File: config.mk
export PLATFORM = asap7
export DESIGN_NAME = inst_fetch_assembler
export DESIGN_NICKNAME = d
export VERILOG_FILES = /design/src/rtl/fetch_pkg.sv /design/src/rtl/byte_lane_packer.sv /design/src/rtl/inst_fetch_assembler.sv
export SDC_FILE = /design/constraint.sdc
export NUM_CORES = 1
export LEC_CHECK = 0
export ABC_AREA = 1
export BUFFER_PORTS_ARGS = -buffer_cell BUFx2_ASAP7_75t_R
export CAP_MARGIN = 15
export CORE_MARGIN = 3
export CORE_UTILIZATION = 53
export CORNER = BC
export CTS_BUF_LIST = BUFx8_ASAP7_75t_R
export CTS_CLUSTER_SIZE = 24
export DETAILED_ROUTE_END_ITERATION = 8
export GPL_TIMING_DRIVEN = 0
export PLACE_DENSITY = 0.84
export SLEW_MARGIN = 20
export SYNTH_ARGS = -nofsm -noshare
export SYNTH_HDL_FRONTEND = slang
export SYNTH_HIERARCHICAL = 1
export SYNTH_MINIMUM_KEEP_SIZE = 0
export SYNTH_SLANG_ARGS = --single-unit
File: constraint.sdc
# times in ps, capacitances in fF
create_clock -name clk -period 180 [get_ports clk]
set_input_delay 36 -clock clk [delete_from_list [all_inputs] [get_ports clk]]
set_output_delay 36 -clock clk [all_outputs]
set_load 1 [all_outputs]
File: src/rtl/fetch_pkg.sv
// Shared types and constants for the instruction fetch path.
package fetch_pkg;

  localparam int unsigned INST_BYTES = 4;
  localparam int unsigned PC_W       = 64;

  typedef enum logic [1:0] {
    FETCH = 2'd0,
    DRAIN = 2'd1,
    HOLD  = 2'd2,
    FAULT = 2'd3
  } fetch_state_t;

endpackage

File: src/rtl/byte_lane_packer.sv
// Big-endian byte packer: lane for cap_cnt 0 is bits [31:24]; o_merged shows the register with
// the incoming byte already placed, so the final byte can be consumed in the same cycle.
module byte_lane_packer
  import fetch_pkg::*;
(
  input  logic                    clk,
  input  logic                    i_clear,
  input  logic                    i_wr_en,
  input  logic [1:0]              i_cap_cnt,
  input  logic [7:0]              i_byte,
  output logic [8*INST_BYTES-1:0] o_merged
);

  logic [8*INST_BYTES-1:0] r_shift;

  genvar gi;
  generate
    for (gi = 0; gi < INST_BYTES; gi++) begin : g_lane
      assign o_merged[8*gi +: 8] = (i_cap_cnt == 2'(INST_BYTES - 1 - gi)) ? i_byte
                                                                          : r_shift[8*gi +: 8];
    end
  endgenerate

  always_ff @(posedge clk) begin
    if (i_clear) begin
      r_shift <= '0;
    end else if (i_wr_en) begin
      r_shift <= o_merged;
    end
  end

endmodule

File: src/rtl/inst_fetch_assembler.sv
// Fetch PC owner: issues four byte reads per instruction, assembles them big-endian and offers
// {inst, inst_pc} to decode. Define FETCH_BOUND_CHECK_EN to trap fetches beyond MEM_BYTES.
module inst_fetch_assembler
  import fetch_pkg::*;
#(
  parameter logic [PC_W-1:0] RESET_PC  = '0,
  parameter int unsigned     MEM_BYTES = 64
) (
  input  logic            clk,
  input  logic            reset,
  output logic [PC_W-1:0] mem_addr,
  output logic            mem_stop,
  input  logic [7:0]      mem_data,
  input  logic            redirect,
  input  logic [PC_W-1:0] redirect_pc,
  output logic            inst_valid,
  input  logic            inst_ready,
  output logic [31:0]     inst,
  output logic [PC_W-1:0] inst_pc,
  output logic            fault
);

  fetch_state_t    r_state;
  logic [PC_W-1:0] r_base;
  logic [PC_W-1:0] r_inst_pc;
  logic [1:0]      r_issue_cnt;
  logic [1:0]      r_cap_cnt;
  logic [31:0]     r_inst;
  logic            r_inst_valid;

  logic            w_accept;
  logic            w_capture;
  logic            w_clear;
  logic [PC_W-1:0] w_next_base;
  logic [31:0]     w_merged;
  fetch_state_t    w_entry_state;

  generate
    if (MEM_BYTES < INST_BYTES) begin : g_bad_mem_size
      $error("MEM_BYTES must hold at least one instruction");
    end
  endgenerate

  assign w_accept    = r_inst_valid & inst_ready;
  assign w_next_base = redirect ? (redirect_pc & ~PC_W'(3)) : (r_base + PC_W'(INST_BYTES));
  // The byte returned in the first FETCH cycle belongs to whatever was issued before, so skip it.
  assign w_capture   = ((r_state == FETCH) && (r_issue_cnt != 2'd0)) || (r_state == DRAIN);
  assign w_clear     = reset | redirect | w_accept;

`ifdef FETCH_BOUND_CHECK_EN
  assign w_entry_state = (({1'b0, w_next_base} + (PC_W+1)'(INST_BYTES - 1)) >= (PC_W+1)'(MEM_BYTES))
                         ? FAULT : FETCH;
  assign fault         = (r_state == FAULT);
`else
  assign w_entry_state = FETCH;
  assign fault         = 1'b0;
`endif

  assign mem_addr   = (r_state == FETCH) ? (r_base + PC_W'(r_issue_cnt)) : r_base;
  assign mem_stop   = reset | (r_state != FETCH);
  assign inst_valid = r_inst_valid;
  assign inst       = r_inst;
  assign inst_pc    = r_inst_pc;

  byte_lane_packer u_packer (
    .clk       (clk),
    .i_clear   (w_clear),
    .i_wr_en   (w_capture),
    .i_cap_cnt (r_cap_cnt),
    .i_byte    (mem_data),
    .o_merged  (w_merged)
  );

  always_ff @(posedge clk) begin
    if (reset) begin
      r_state      <= FETCH;
      r_base       <= RESET_PC;
      r_issue_cnt  <= 2'd0;
      r_cap_cnt    <= 2'd0;
      r_inst       <= '0;
      r_inst_pc    <= '0;
      r_inst_valid <= 1'b0;
    end else if (redirect) begin
      r_state      <= w_entry_state;
      r_base       <= w_next_base;
      r_issue_cnt  <= 2'd0;
      r_cap_cnt    <= 2'd0;
      r_inst_valid <= 1'b0;
    end else begin
      case (r_state)
        FETCH: begin
          r_issue_cnt <= r_issue_cnt + 2'd1;
          if (r_issue_cnt != 2'd0) r_cap_cnt <= r_cap_cnt + 2'd1;
          if (r_issue_cnt == 2'd3) r_state <= DRAIN;
        end
        DRAIN: begin
          r_inst       <= w_merged;
          r_inst_pc    <= r_base;
          r_inst_valid <= 1'b1;
          r_issue_cnt  <= 2'd0;
          r_cap_cnt    <= 2'd0;
          r_state      <= HOLD;
        end
        HOLD: begin
          if (w_accept) begin
            r_base       <= w_next_base;
            r_inst_valid <= 1'b0;
            r_state      <= w_entry_state;
          end
        end
        default: begin
          r_state <= r_state;
        end
      endcase
    end
  end

endmodule

==> results.yml, run 1 <==
outcome:
  status: "finished with violations"
  violations: "setup timing"
final_layout:
  syn2layout_area_growth_pct: 33.7
  fin_cells: 1960
  regArea_sq_um: 57.2
  final.fill_count: 1344
  multi_input_area_sq_um: 94.4
  drive_gt1_share_pct: 45.5
  final_core_util_pct: 72.8
  diodes: 0
  final_area_sq_um: 221
  fin_nets: 1895
timing:
  fin_worst_skew_ps: 6.68
  rsz0062_at_grt: "true"
  fmax_mhz: 4900
  worst-slew-pin-transition_ps: 55.1
  relSlewSlack_pct: 82.8
  fin_crit_sh_pct: 113
  postLayoutSetupSlackWorst_ps: -24.2
  final-hold-violation-count: 0
  period_needed_ps: 204
  setup_viol: 185
  whs_ps: 5.09
  fin_tns_setup_ps: -1792
  slew_violations: 0
cts:
  cts.sink_count: 195
  cts_made_buffers: 17
  cts.htree.levels: 4
  clock-root-buffer: "BUFx8"
  clockBufferDepth: 2
  clk_pin_slew_ps: 16
  clk_latency_ps: 55
  cts_tree: "built"
logic_synthesis:
  yosysWarningCount: 33
  synth_simple_gate_area_share_pct: 27.9
  synth.distinct_cells: 38
  syn_area_per_cell_sq_um: 0.120
  synth_comb_area_leader: "simple AND/OR/NAND/NOR gates"
  synth_top_area_share_pct: 34.3
  synth-main-ff-cell: "DFFHQNx1"
  synth_xor_xnor_area_share_pct: 0.396
  postSynthCellCount: 1381
  async_flop_share_pct: 0
  syn-cell-area_sq_um: 166
  synth.largest_area_cell: "DFFHQNx1"
  yosys-top-cells-area: "DFFHQNx1 34%, NAND2x1 14%, NOR2x1 7.3%, AOI21x1 7.0%, OA211x2 7.0%"
  synthAdderAreaFrac_pct: 0
  ys_seq_area_share_pct: 34.3
  yosys_register_bits: 195
  synth_compound_area_share_pct: 26.7
floorplanning:
  fp.dieW_microns: 23.7
  rows: 64
  start_util_pct: 54.4
  die_area_sq_um: 560
  io_pins: 239
  core_sq_um: 304
  die_h_microns: 23.7
drt:
  vias_per_cell: 7.16
  wl_per_cell_microns: 2.59
  wirelength_microns: 5080
  drc: 0
  num_vias: 14000
  drt_iter0_drc: 273
  first_pass_iters: 4
  postRouteAntennaNets: 0
min_path:
  hold_path_class: "in -> reg"
power_and_ir_drop:
  peakVddDrop_mv: 7.84
  power_mw: 3.43
  p_per_area_mw_per_mm2: 15500
  leakagePower_nw: 165
global_routing:
  grt_max_degree: 20
  grt_overflow: 0
  grt_first_pass_wirelength_microns: 7210
  grt_use_total_pct: 10.3
  first_global_vias: 12800
place:
  placed_area_sq_um: 188
  dp_cells: 1742
  dp_slack_ps: -43.2
  io_buffers: 231
  dp_hpwl_microns: 3690
  place.gp.congestion: 0.599
setup_path:
  setup.worst_path.end_class: "flop"
  critPathMaxStageDelay_ps: 47
  path_common_cell: "NAND2x1"
  cp.arrival_ps: 254
  cp_slowest_cell: "DFFHQNx1"
  crit_chain: "NOR2x1 -> NAND2x1 -> NOR2x2 -> BUFx6f -> NAND2x2 -> NOR2x2 -> NAND2x1 -> NAND2x1 -> NAND3x2 -> AOI21x1"
  startpoint_type: "flop"
  cp.required_ps: 230
  worstPathMaxFanout: 5
  critPathKind: "reg -> reg"
flow_run:
  drv_cap: 0
==> Yosys cell counts (2+ instances only) <==
| cell | instances |
|---|---|
| AND2x2 | 12 |
| AND2x4 | 2 |
| AND3x1 | 23 |
| AO21x1 | 46 |
| AO22x1 | 21 |
| AO32x1 | 2 |
| AOI21x1 | 100 |
| AOI22x1 | 29 |
| BUFx12f | 2 |
| BUFx2 | 55 |
| BUFx3 | 14 |
| BUFx4f | 3 |
| BUFx6f | 8 |
| DFFHQNx1 | 195 |
| INVx1 | 214 |
| INVx2 | 9 |
| INVx4 | 2 |
| NAND2x1 | 258 |
| NAND2x2 | 12 |
| NAND3x1 | 21 |
| NOR2x1 | 138 |
| NOR2x2 | 12 |
| NOR3x1 | 6 |
| OA211x2 | 100 |
| OA21x2 | 36 |
| OAI21x1 | 47 |
| XOR2x2 | 3 |
==> metal layers <==
layer	track usage [%]	part of all wire, %	vias to the layer above	wire (microns)
M1	-	-	5306	-
M2	19.5	30	7491	1520
M3	21.9	51	1015	2590
M4	4.85	13	221	677
M5	3.60	5.6	4	284
M6	0	0.14	0	7
M7	0	0	-	0
==> flip-flops by register name, indices dropped and copies added, names as in the netlist <==
name and flops:
r_cap_cnt 2, inst 32, r_issue_cnt 2, r_state 2, r_base 62, inst_pc 62
inst_valid 1, u_packer/r_shift 32
==> area by class of cell <==
cell class,instances,share of cell area (%)
repair buffers,422,17.6
inverters,228,5.05
multi-input cells,875,42.7
clock buffers,18,1.42
plain buffers,76,4.97
repair inverters,1,0.0527
clock inverters,14,0.679
flip-flops and latches,195,25.9
tie cells,3,0.0593
well taps,128,1.69
==> power by group <==
| group | leakage, nW | total, mW | switching, mW | internal (mW) |
|---|---|---|---|---|
| Clock | 3.50 | 1.13 | 0.635 | 0.494 |
| Sequential | 33.0 | 1.73 | 0.0502 | 1.68 |
| Combinational | 128 | 0.563 | 0.301 | 0.263 |
| Total | 165 | 3.43 | 0.985 | 2.44 |
==> cells in the final DEF (no fill, tap or decap), types with 4 or more instances in the layout <==
cell / n
BUFx2: 282
NAND2x1: 236
INVx1: 185
DFFHQNx1: 171
NOR2x1: 119
BUFx3: 110
OA211x2: 100
AOI21x1: 100
BUFx6f: 62
OAI21x1: 47
AO21x1: 45
BUFx12f: 38
OA21x2: 36
NAND2x2: 34
NOR2x2: 31
AOI22x1: 29
INVx2: 29
DFFHQNx2: 24
AND3x1: 21
NAND3x1: 20
BUFx8: 18
AO22x1: 12
AND2x2: 11
INVx3: 11
AO22x2: 9
INVx4: 9
BUFx4f: 6
NOR3x2: 4
INVx6: 4
==> kinds of logic (layout without fill, tap and decap cells) <==
group / count (synthesis) / count (layout)
AO/OA/AOI/OAI: 384 / 384
XOR/XNOR: 4 / 4
other: 1 / 3
flip-flops: 195 / 195
buffers and inverters: 310 / 759
AND/OR/NAND/NOR: 487 / 487
==> final timing paths <==
check | from | end | slack [ps] | cells after the start
setup / recovery | r_base[8]$_SDFFE_PP0P_ | r_base[43]$_SDFFE_PP0P_ | -24 | 10
hold / removal | mem_data[5] | u_packer/r_shift[5]$_SDFFE_PP0P_ | 5 | 3
setup reg to reg | r_base[8]$_SDFFE_PP0P_ | r_base[43]$_SDFFE_PP0P_ | -24 | 10
hold reg to reg | u_packer/r_shift[2]$_SDFFE_PP0P_ | u_packer/r_shift[2]$_SDFFE_PP0P_ | 47 | 2
==> repair_timing <==
| item | 4_1_cts | 5_1_grt |
|---|---|---|
| gates cloned | 16 | 9 |
| setup endpoints to repair | 203 | 217 |
| gates resized for setup | 209 | 121 |
| hold endpoints to repair | 32 | 1 |
| pin swaps | 81 | 64 |
| hold buffers | 33 | 1 |
| setup buffers | 91 | 48 |
==> critical path, delay by kind of cell, from the launching register on <==
| family | cells | cell delay [ps] |
|---|---|---|
| AOI/OAI and AO/OA | 1 | 8 |
| and+or+nand+nor | 8 | 125 |
| DFF | 1 | 47 |
| buffers and inverters | 1 | 18 |
Power figures use the tool's default switching activity.
==> run 2: changes to the inputs <==
- ABC_CLOCK_PERIOD_IN_PS: default -> 180
- CORE_UTILIZATION: 53 -> 40
- PLACE_DENSITY: 0.84 -> 0.67
- RECOVER_POWER: default -> 100
==> results.yml, run 2 (same netlist as run 1, synthesis figures left out) <==
outcome:
  status: "finished with violations"
  violations: "setup timing"
setup_path:
  r2r_slack_ps: -22
  endpoint: "r_base[58]$_SDFFE_PP0P_"
  critPathKind: "reg -> reg"
  crit_start: "r_base[8]$_SDFFE_PP0P_"
  r2r-end: "r_base[58]$_SDFFE_PP0P_"
  cp.required_ps: 221
  setup.worst_path.end_class: "flop"
  worstPathMaxFanout: 4
  r2r_start: "r_base[8]$_SDFFE_PP0P_"
  rr_worst_depth: 10
  startpoint_type: "flop"
  cp.arrival_ps: 243
timing:
  period_needed_ps: 202
  worst-slew-pin-transition_ps: 53.4
  setup_viol: 155
  relSlewSlack_pct: 83.3
  slew_violations: 0
  fin_crit_sh_pct: 112
  fmax_mhz: 4950
  fin_worst_skew_ps: 4.99
  postLayoutSetupSlackWorst_ps: -21.9
  rsz0062_at_grt: "true"
  final-hold-violation-count: 0
  fin_tns_setup_ps: -1482
global_routing:
  first_global_vias: 12700
  grt_max_degree: 20
  grt_first_pass_wirelength_microns: 7380
  grt_use_total_pct: 8.54
  grt_overflow: 0
final_layout:
  diodes: 0
  final.fill_count: 2161
  syn2layout_area_growth_pct: 36.1
  layout_commonest_cell: "BUFx2"
  final_cell_mix: "270 x BUFx2, 229 x NAND2x1, 168 x INVx1, 168 x DFFHQNx1, 131 x BUFx3"
  fin_cells: 2000
  fin_nets: 1916
  drive_gt1_share_pct: 48.1
floorplanning:
  fp.dieW_microns: 26.3
  rows: 74
  core_sq_um: 406
  io_pins: 239
  die_area_sq_um: 694
  die_h_microns: 26.3
  start_util_pct: 40.8
cts:
  clockBufferDepth: 2
  clk_latency_ps: 53
  cts.sink_count: 195
  cts_made_buffers: 17
  clock-root-buffer: "BUFx8"
  clk_pin_slew_ps: 15
  cts.htree.levels: 4
  cts_tree: "built"
place:
  io_buffers: 231
  place.gp.congestion: 0.600
  dp_cells: 1762
  dp_hpwl_microns: 3940
drt:
  wirelength_microns: 5170
  wl_per_cell_microns: 2.58
  num_vias: 13600
  m2_length_microns: 1730
  drc: 0
  postRouteAntennaNets: 0
  routed-wl-m3_microns: 2580
  first_pass_iters: 4
  wl_m4_microns: 561
  vias_per_cell: 6.82
  drt_iter0_drc: 231
flow_run:
  drv_cap: 0
power_and_ir_drop:
  p_per_area_mw_per_mm2: 15300
  leakagePower_nw: 169
  peakVddDrop_mv: 8.32
min_path:
  hold_path_class: "in -> reg"
-- run 2: critical path, cell delays in order (launching register included) --
cell      delay [ps]
DFFHQNx1          47
NOR2x1            17
NAND2x1           17
NOR2x2            18
BUFx6f            17
NAND2x2           12
NOR2x2            15
NAND2x2           12
AND2x2            16
NAND2x1            7
AOI21x1            9
-- run 2: final cells by class --
type	count	area (sq um)	share of cell area [%]
buffer	78	11.1	4.90
clock buffer	20	3.50	1.55
clock inverter	11	0.773	0.343
inverter	228	11.6	5.17
multi-input combinational	875	95.5	42.4
sequential	195	57.3	25.4
tap	148	4.32	1.91
tie	3	0.131	0.0582
timing repair buffer	442	41.1	18.3
-- run 2: layer usage --
| metal | global-route usage, % | share of wire [%] |
|---|---|---|
| M3 | 17.8 | 50 |
| M6 | 0 | 0 |
| M2 | 16.4 | 33 |
| M4 | 4.10 | 11 |
| M5 | 3.13 | 5.7 |
| M7 | 0 | 0 |
-- run 2: worst min-delay path by stage --
stage                                           startpoint  depth (start not counted)                               end  slack, ps
after CTS                                      mem_data[0]                          3  u_packer/r_shift[0]$_SDFFE_PP0P_        0.4
after global placement    u_packer/r_shift[0]$_SDFFE_PP0P_                          2  u_packer/r_shift[0]$_SDFFE_PP0P_         46
after global routing                        redirect_pc[8]                          2            r_base[8]$_SDFFE_PP0P_          1
after detailed placement  u_packer/r_shift[0]$_SDFFE_PP0P_                          2  u_packer/r_shift[0]$_SDFFE_PP0P_         47
after floorplan                            redirect_pc[36]                          2           r_base[36]$_SDFFE_PP0P_         40
final                                       redirect_pc[8]                          2            r_base[8]$_SDFFE_PP0P_          5
-- run 2: where the power goes --
group	switching, mW	internal [mW]	total, mW
Clock	0.610	0.529	1.14
Combinational	0.304	0.273	0.577
Sequential	0.0532	1.69	1.74
Total	0.967	2.49	3.46
-- run 2: through the flow --
stage	setup WS [ps]	instance area, sq um	utilization (%)	power (mW)	hold WS [ps]
2_1_floorplan	-14.5	168	-	2.11	39.7
3_3_place_gp	-44.4	189	46.5	2.24	46.2
3_5_place_dp	-43.6	189	46.5	2.24	46.5
4_1_cts	-22.5	213	52.4	3.43	0.435
5_1_grt	-26.8	225	55.6	3.53	1.42
6_report	-21.9	225	55.6	3.46	4.78
-- run 2: what timing repair did --
item,in CTS,in global routing
hold buffers,32,0
gates cloned,10,12
setup endpoints to repair,208,222
hold endpoints to repair,32,0
setup buffers,109,55
gates resized for setup,193,192
pin swaps,84,56
==> run 3: changes to the inputs <==
- SETUP_SLACK_MARGIN: default -> 2.0
==> results.yml, run 3 (same netlist as run 1, synthesis figures left out) <==
setup_path:
  setup.worst_path.end_class: "flop"
  critPathMaxStageDelay_ps: 49
  crit_chain: "NOR2x1 -> NAND2x2 -> BUFx6f -> NOR2x2 -> NAND2x2 -> NOR2x2 -> NAND2x2 -> INVx2 -> OAI21x1 -> NAND2x1 -> AOI21x1"
  r2r_start: "r_base[5]$_SDFFE_PP0P_"
  cp.required_ps: 220
  crit_start: "r_base[5]$_SDFFE_PP0P_"
  startpoint_type: "flop"
  critPathKind: "reg -> reg"
  worstPathMaxFanout: 4
  cp.arrival_ps: 240
  path_buf_inv: 2
  critical_path.top_delay_family: "simple AND/OR/NAND/NOR gates"
  cp_slowest_cell: "DFFHQNx2"
  path_common_cell: "NAND2x2"
power_and_ir_drop:
  power_mw: 3.44
  p_per_area_mw_per_mm2: 15300
  peakVddDrop_mv: 6.82
  leakagePower_nw: 167
timing:
  fin_crit_sh_pct: 111
  final-hold-violation-count: 0
  fmax_mhz: 4990
  worst-slew-pin-transition_ps: 61.5
  fin_worst_skew_ps: 3.50
  postLayoutSetupSlackWorst_ps: -20.2
  slew_violations: 0
  setup_viol: 172
  period_needed_ps: 200
  fin_tns_setup_ps: -1722
  rsz0062_at_grt: "true"
  relSlewSlack_pct: 80.8
min_path:
  worstHoldStart: "mem_data[0]"
  hold_path_class: "in -> reg"
cts:
  clockBufferDepth: 2
  clock-root-buffer: "BUFx8"
  cts_tree: "built"
  cts.htree.levels: 4
  clk_latency_ps: 53
  cts_made_buffers: 17
  clk_pin_slew_ps: 15
  cts.sink_count: 195
drt:
  wirelength_microns: 5210
  drt_iter0_drc: 204
  wl_per_cell_microns: 2.59
  num_vias: 13800
  vias_per_cell: 6.85
  postRouteAntennaNets: 0
  m2_length_microns: 1720
  routed-wl-m3_microns: 2590
  drc: 0
  first_pass_iters: 4
  wl_m4_microns: 597
global_routing:
  first_global_vias: 12800
  grt_use_total_pct: 8.66
  grt_max_degree: 20
  grt_first_pass_wirelength_microns: 7470
  grt_overflow: 0
floorplanning:
  die_h_microns: 26.3
  io_pins: 239
  core_sq_um: 406
  start_util_pct: 40.8
  fp.dieW_microns: 26.3
  die_area_sq_um: 694
  rows: 74
final_layout:
  final_core_util_pct: 55.5
  diodes: 0
  final.fill_count: 2165
  final_cell_mix: "272 x BUFx2, 226 x NAND2x1, 169 x INVx1, 168 x DFFHQNx1, 140 x BUFx3"
  drive_gt1_share_pct: 48.3
  layout_commonest_cell: "BUFx2"
  regArea_sq_um: 57.3
  multi_input_area_sq_um: 95.3
  final_area_sq_um: 225
  fin_nets: 1926
  syn2layout_area_growth_pct: 36.1
place:
  io_buffers: 231
  placed_area_sq_um: 189
  place.gp.congestion: 0.601
  dp_hpwl_microns: 3950
outcome:
  violations: "setup timing"
  status: "finished with violations"
flow_run:
  drv_cap: 0
-- run 3: cell types whose count changed in the layout (fill, tap and decap cells not counted), moves of 2 or more --
| cell | before | now |
|---|---|---|
| BUFx12f | 33 | 30 |
| NAND2x2 | 41 | 44 |
| NOR2x1 | 108 | 118 |
| AO22x2 | 9 | 14 |
| AO22x1 | 12 | 7 |
| INVx2 | 35 | 42 |
| NOR2x2 | 42 | 32 |
| BUFx2 | 270 | 272 |
| INVx3 | 20 | 15 |
| BUFx3 | 131 | 140 |
| NAND2x1 | 229 | 226 |
-- run 3: metal layers --
layer	part of all wire [%]	global-route usage [%]
M2	33	16.4
M3	50	17.9
M4	11	4.51
M5	5.8	3.34
M6	0	0
M7	0	0
-- run 3: cell type report --
type / instances / share of cell area (%)
clock inverters: 13 / 0.375
inverters: 228 / 5.11
multi-input cells: 875 / 42.3
plain buffers: 77 / 5.13
flip-flops and latches: 195 / 25.4
well taps: 148 / 1.92
repair buffers: 453 / 18.2
tie cells: 3 / 0.0582
clock buffers: 19 / 1.48
-- run 3: tightest hold or removal path: stages --
cell and delay, ps:
BUFx2 14, AOI21x1 11, AOI21x1 7
-- run 3: repair_timing --
item	in CTS	in global routing
setup buffers	115	59
gates resized for setup	226	128
gates cloned	9	11
endpoints found under the hold margin	32	0
pin swaps	102	60
hold buffers	32	0
endpoints found under the setup margin	218	235
-- run 3: where the power goes --
part / leakage, nW / switching [mW] / internal (mW) / total (mW)
combinational: 131 / 0.303 / 0.282 / 0.585
sequential: 33.1 / 0.0524 / 1.69 / 1.74
clock: 3.41 / 0.606 / 0.505 / 1.11
total: 167 / 0.962 / 2.47 / 3.44
-- run 3: through the flow --
stage          setup WS [ps]  cells  hold slack [ps]
6_report               -20.2   2011             3.58
3_3_place_gp           -47.9   1762             46.2
5_1_grt                -26.6   2011            0.136
2_1_floorplan          -14.4   1383             39.7
3_5_place_dp           -46.6   1762             46.8
4_1_cts                -20.3   1948            0.442
-- run 3: path summary, 6_finish.rpt --
path | endpoint | slack [ps] | depth (start not counted)
setup reg to reg | r_base[38]$_SDFFE_PP0P_ | -20 | 11
hold / removal | u_packer/r_shift[0]$_SDFFE_PP0P_ | 4 | 3
setup / recovery | r_base[38]$_SDFFE_PP0P_ | -20 | 11
hold reg to reg | u_packer/r_shift[29]$_SDFFE_PP0P_ | 48 | 3
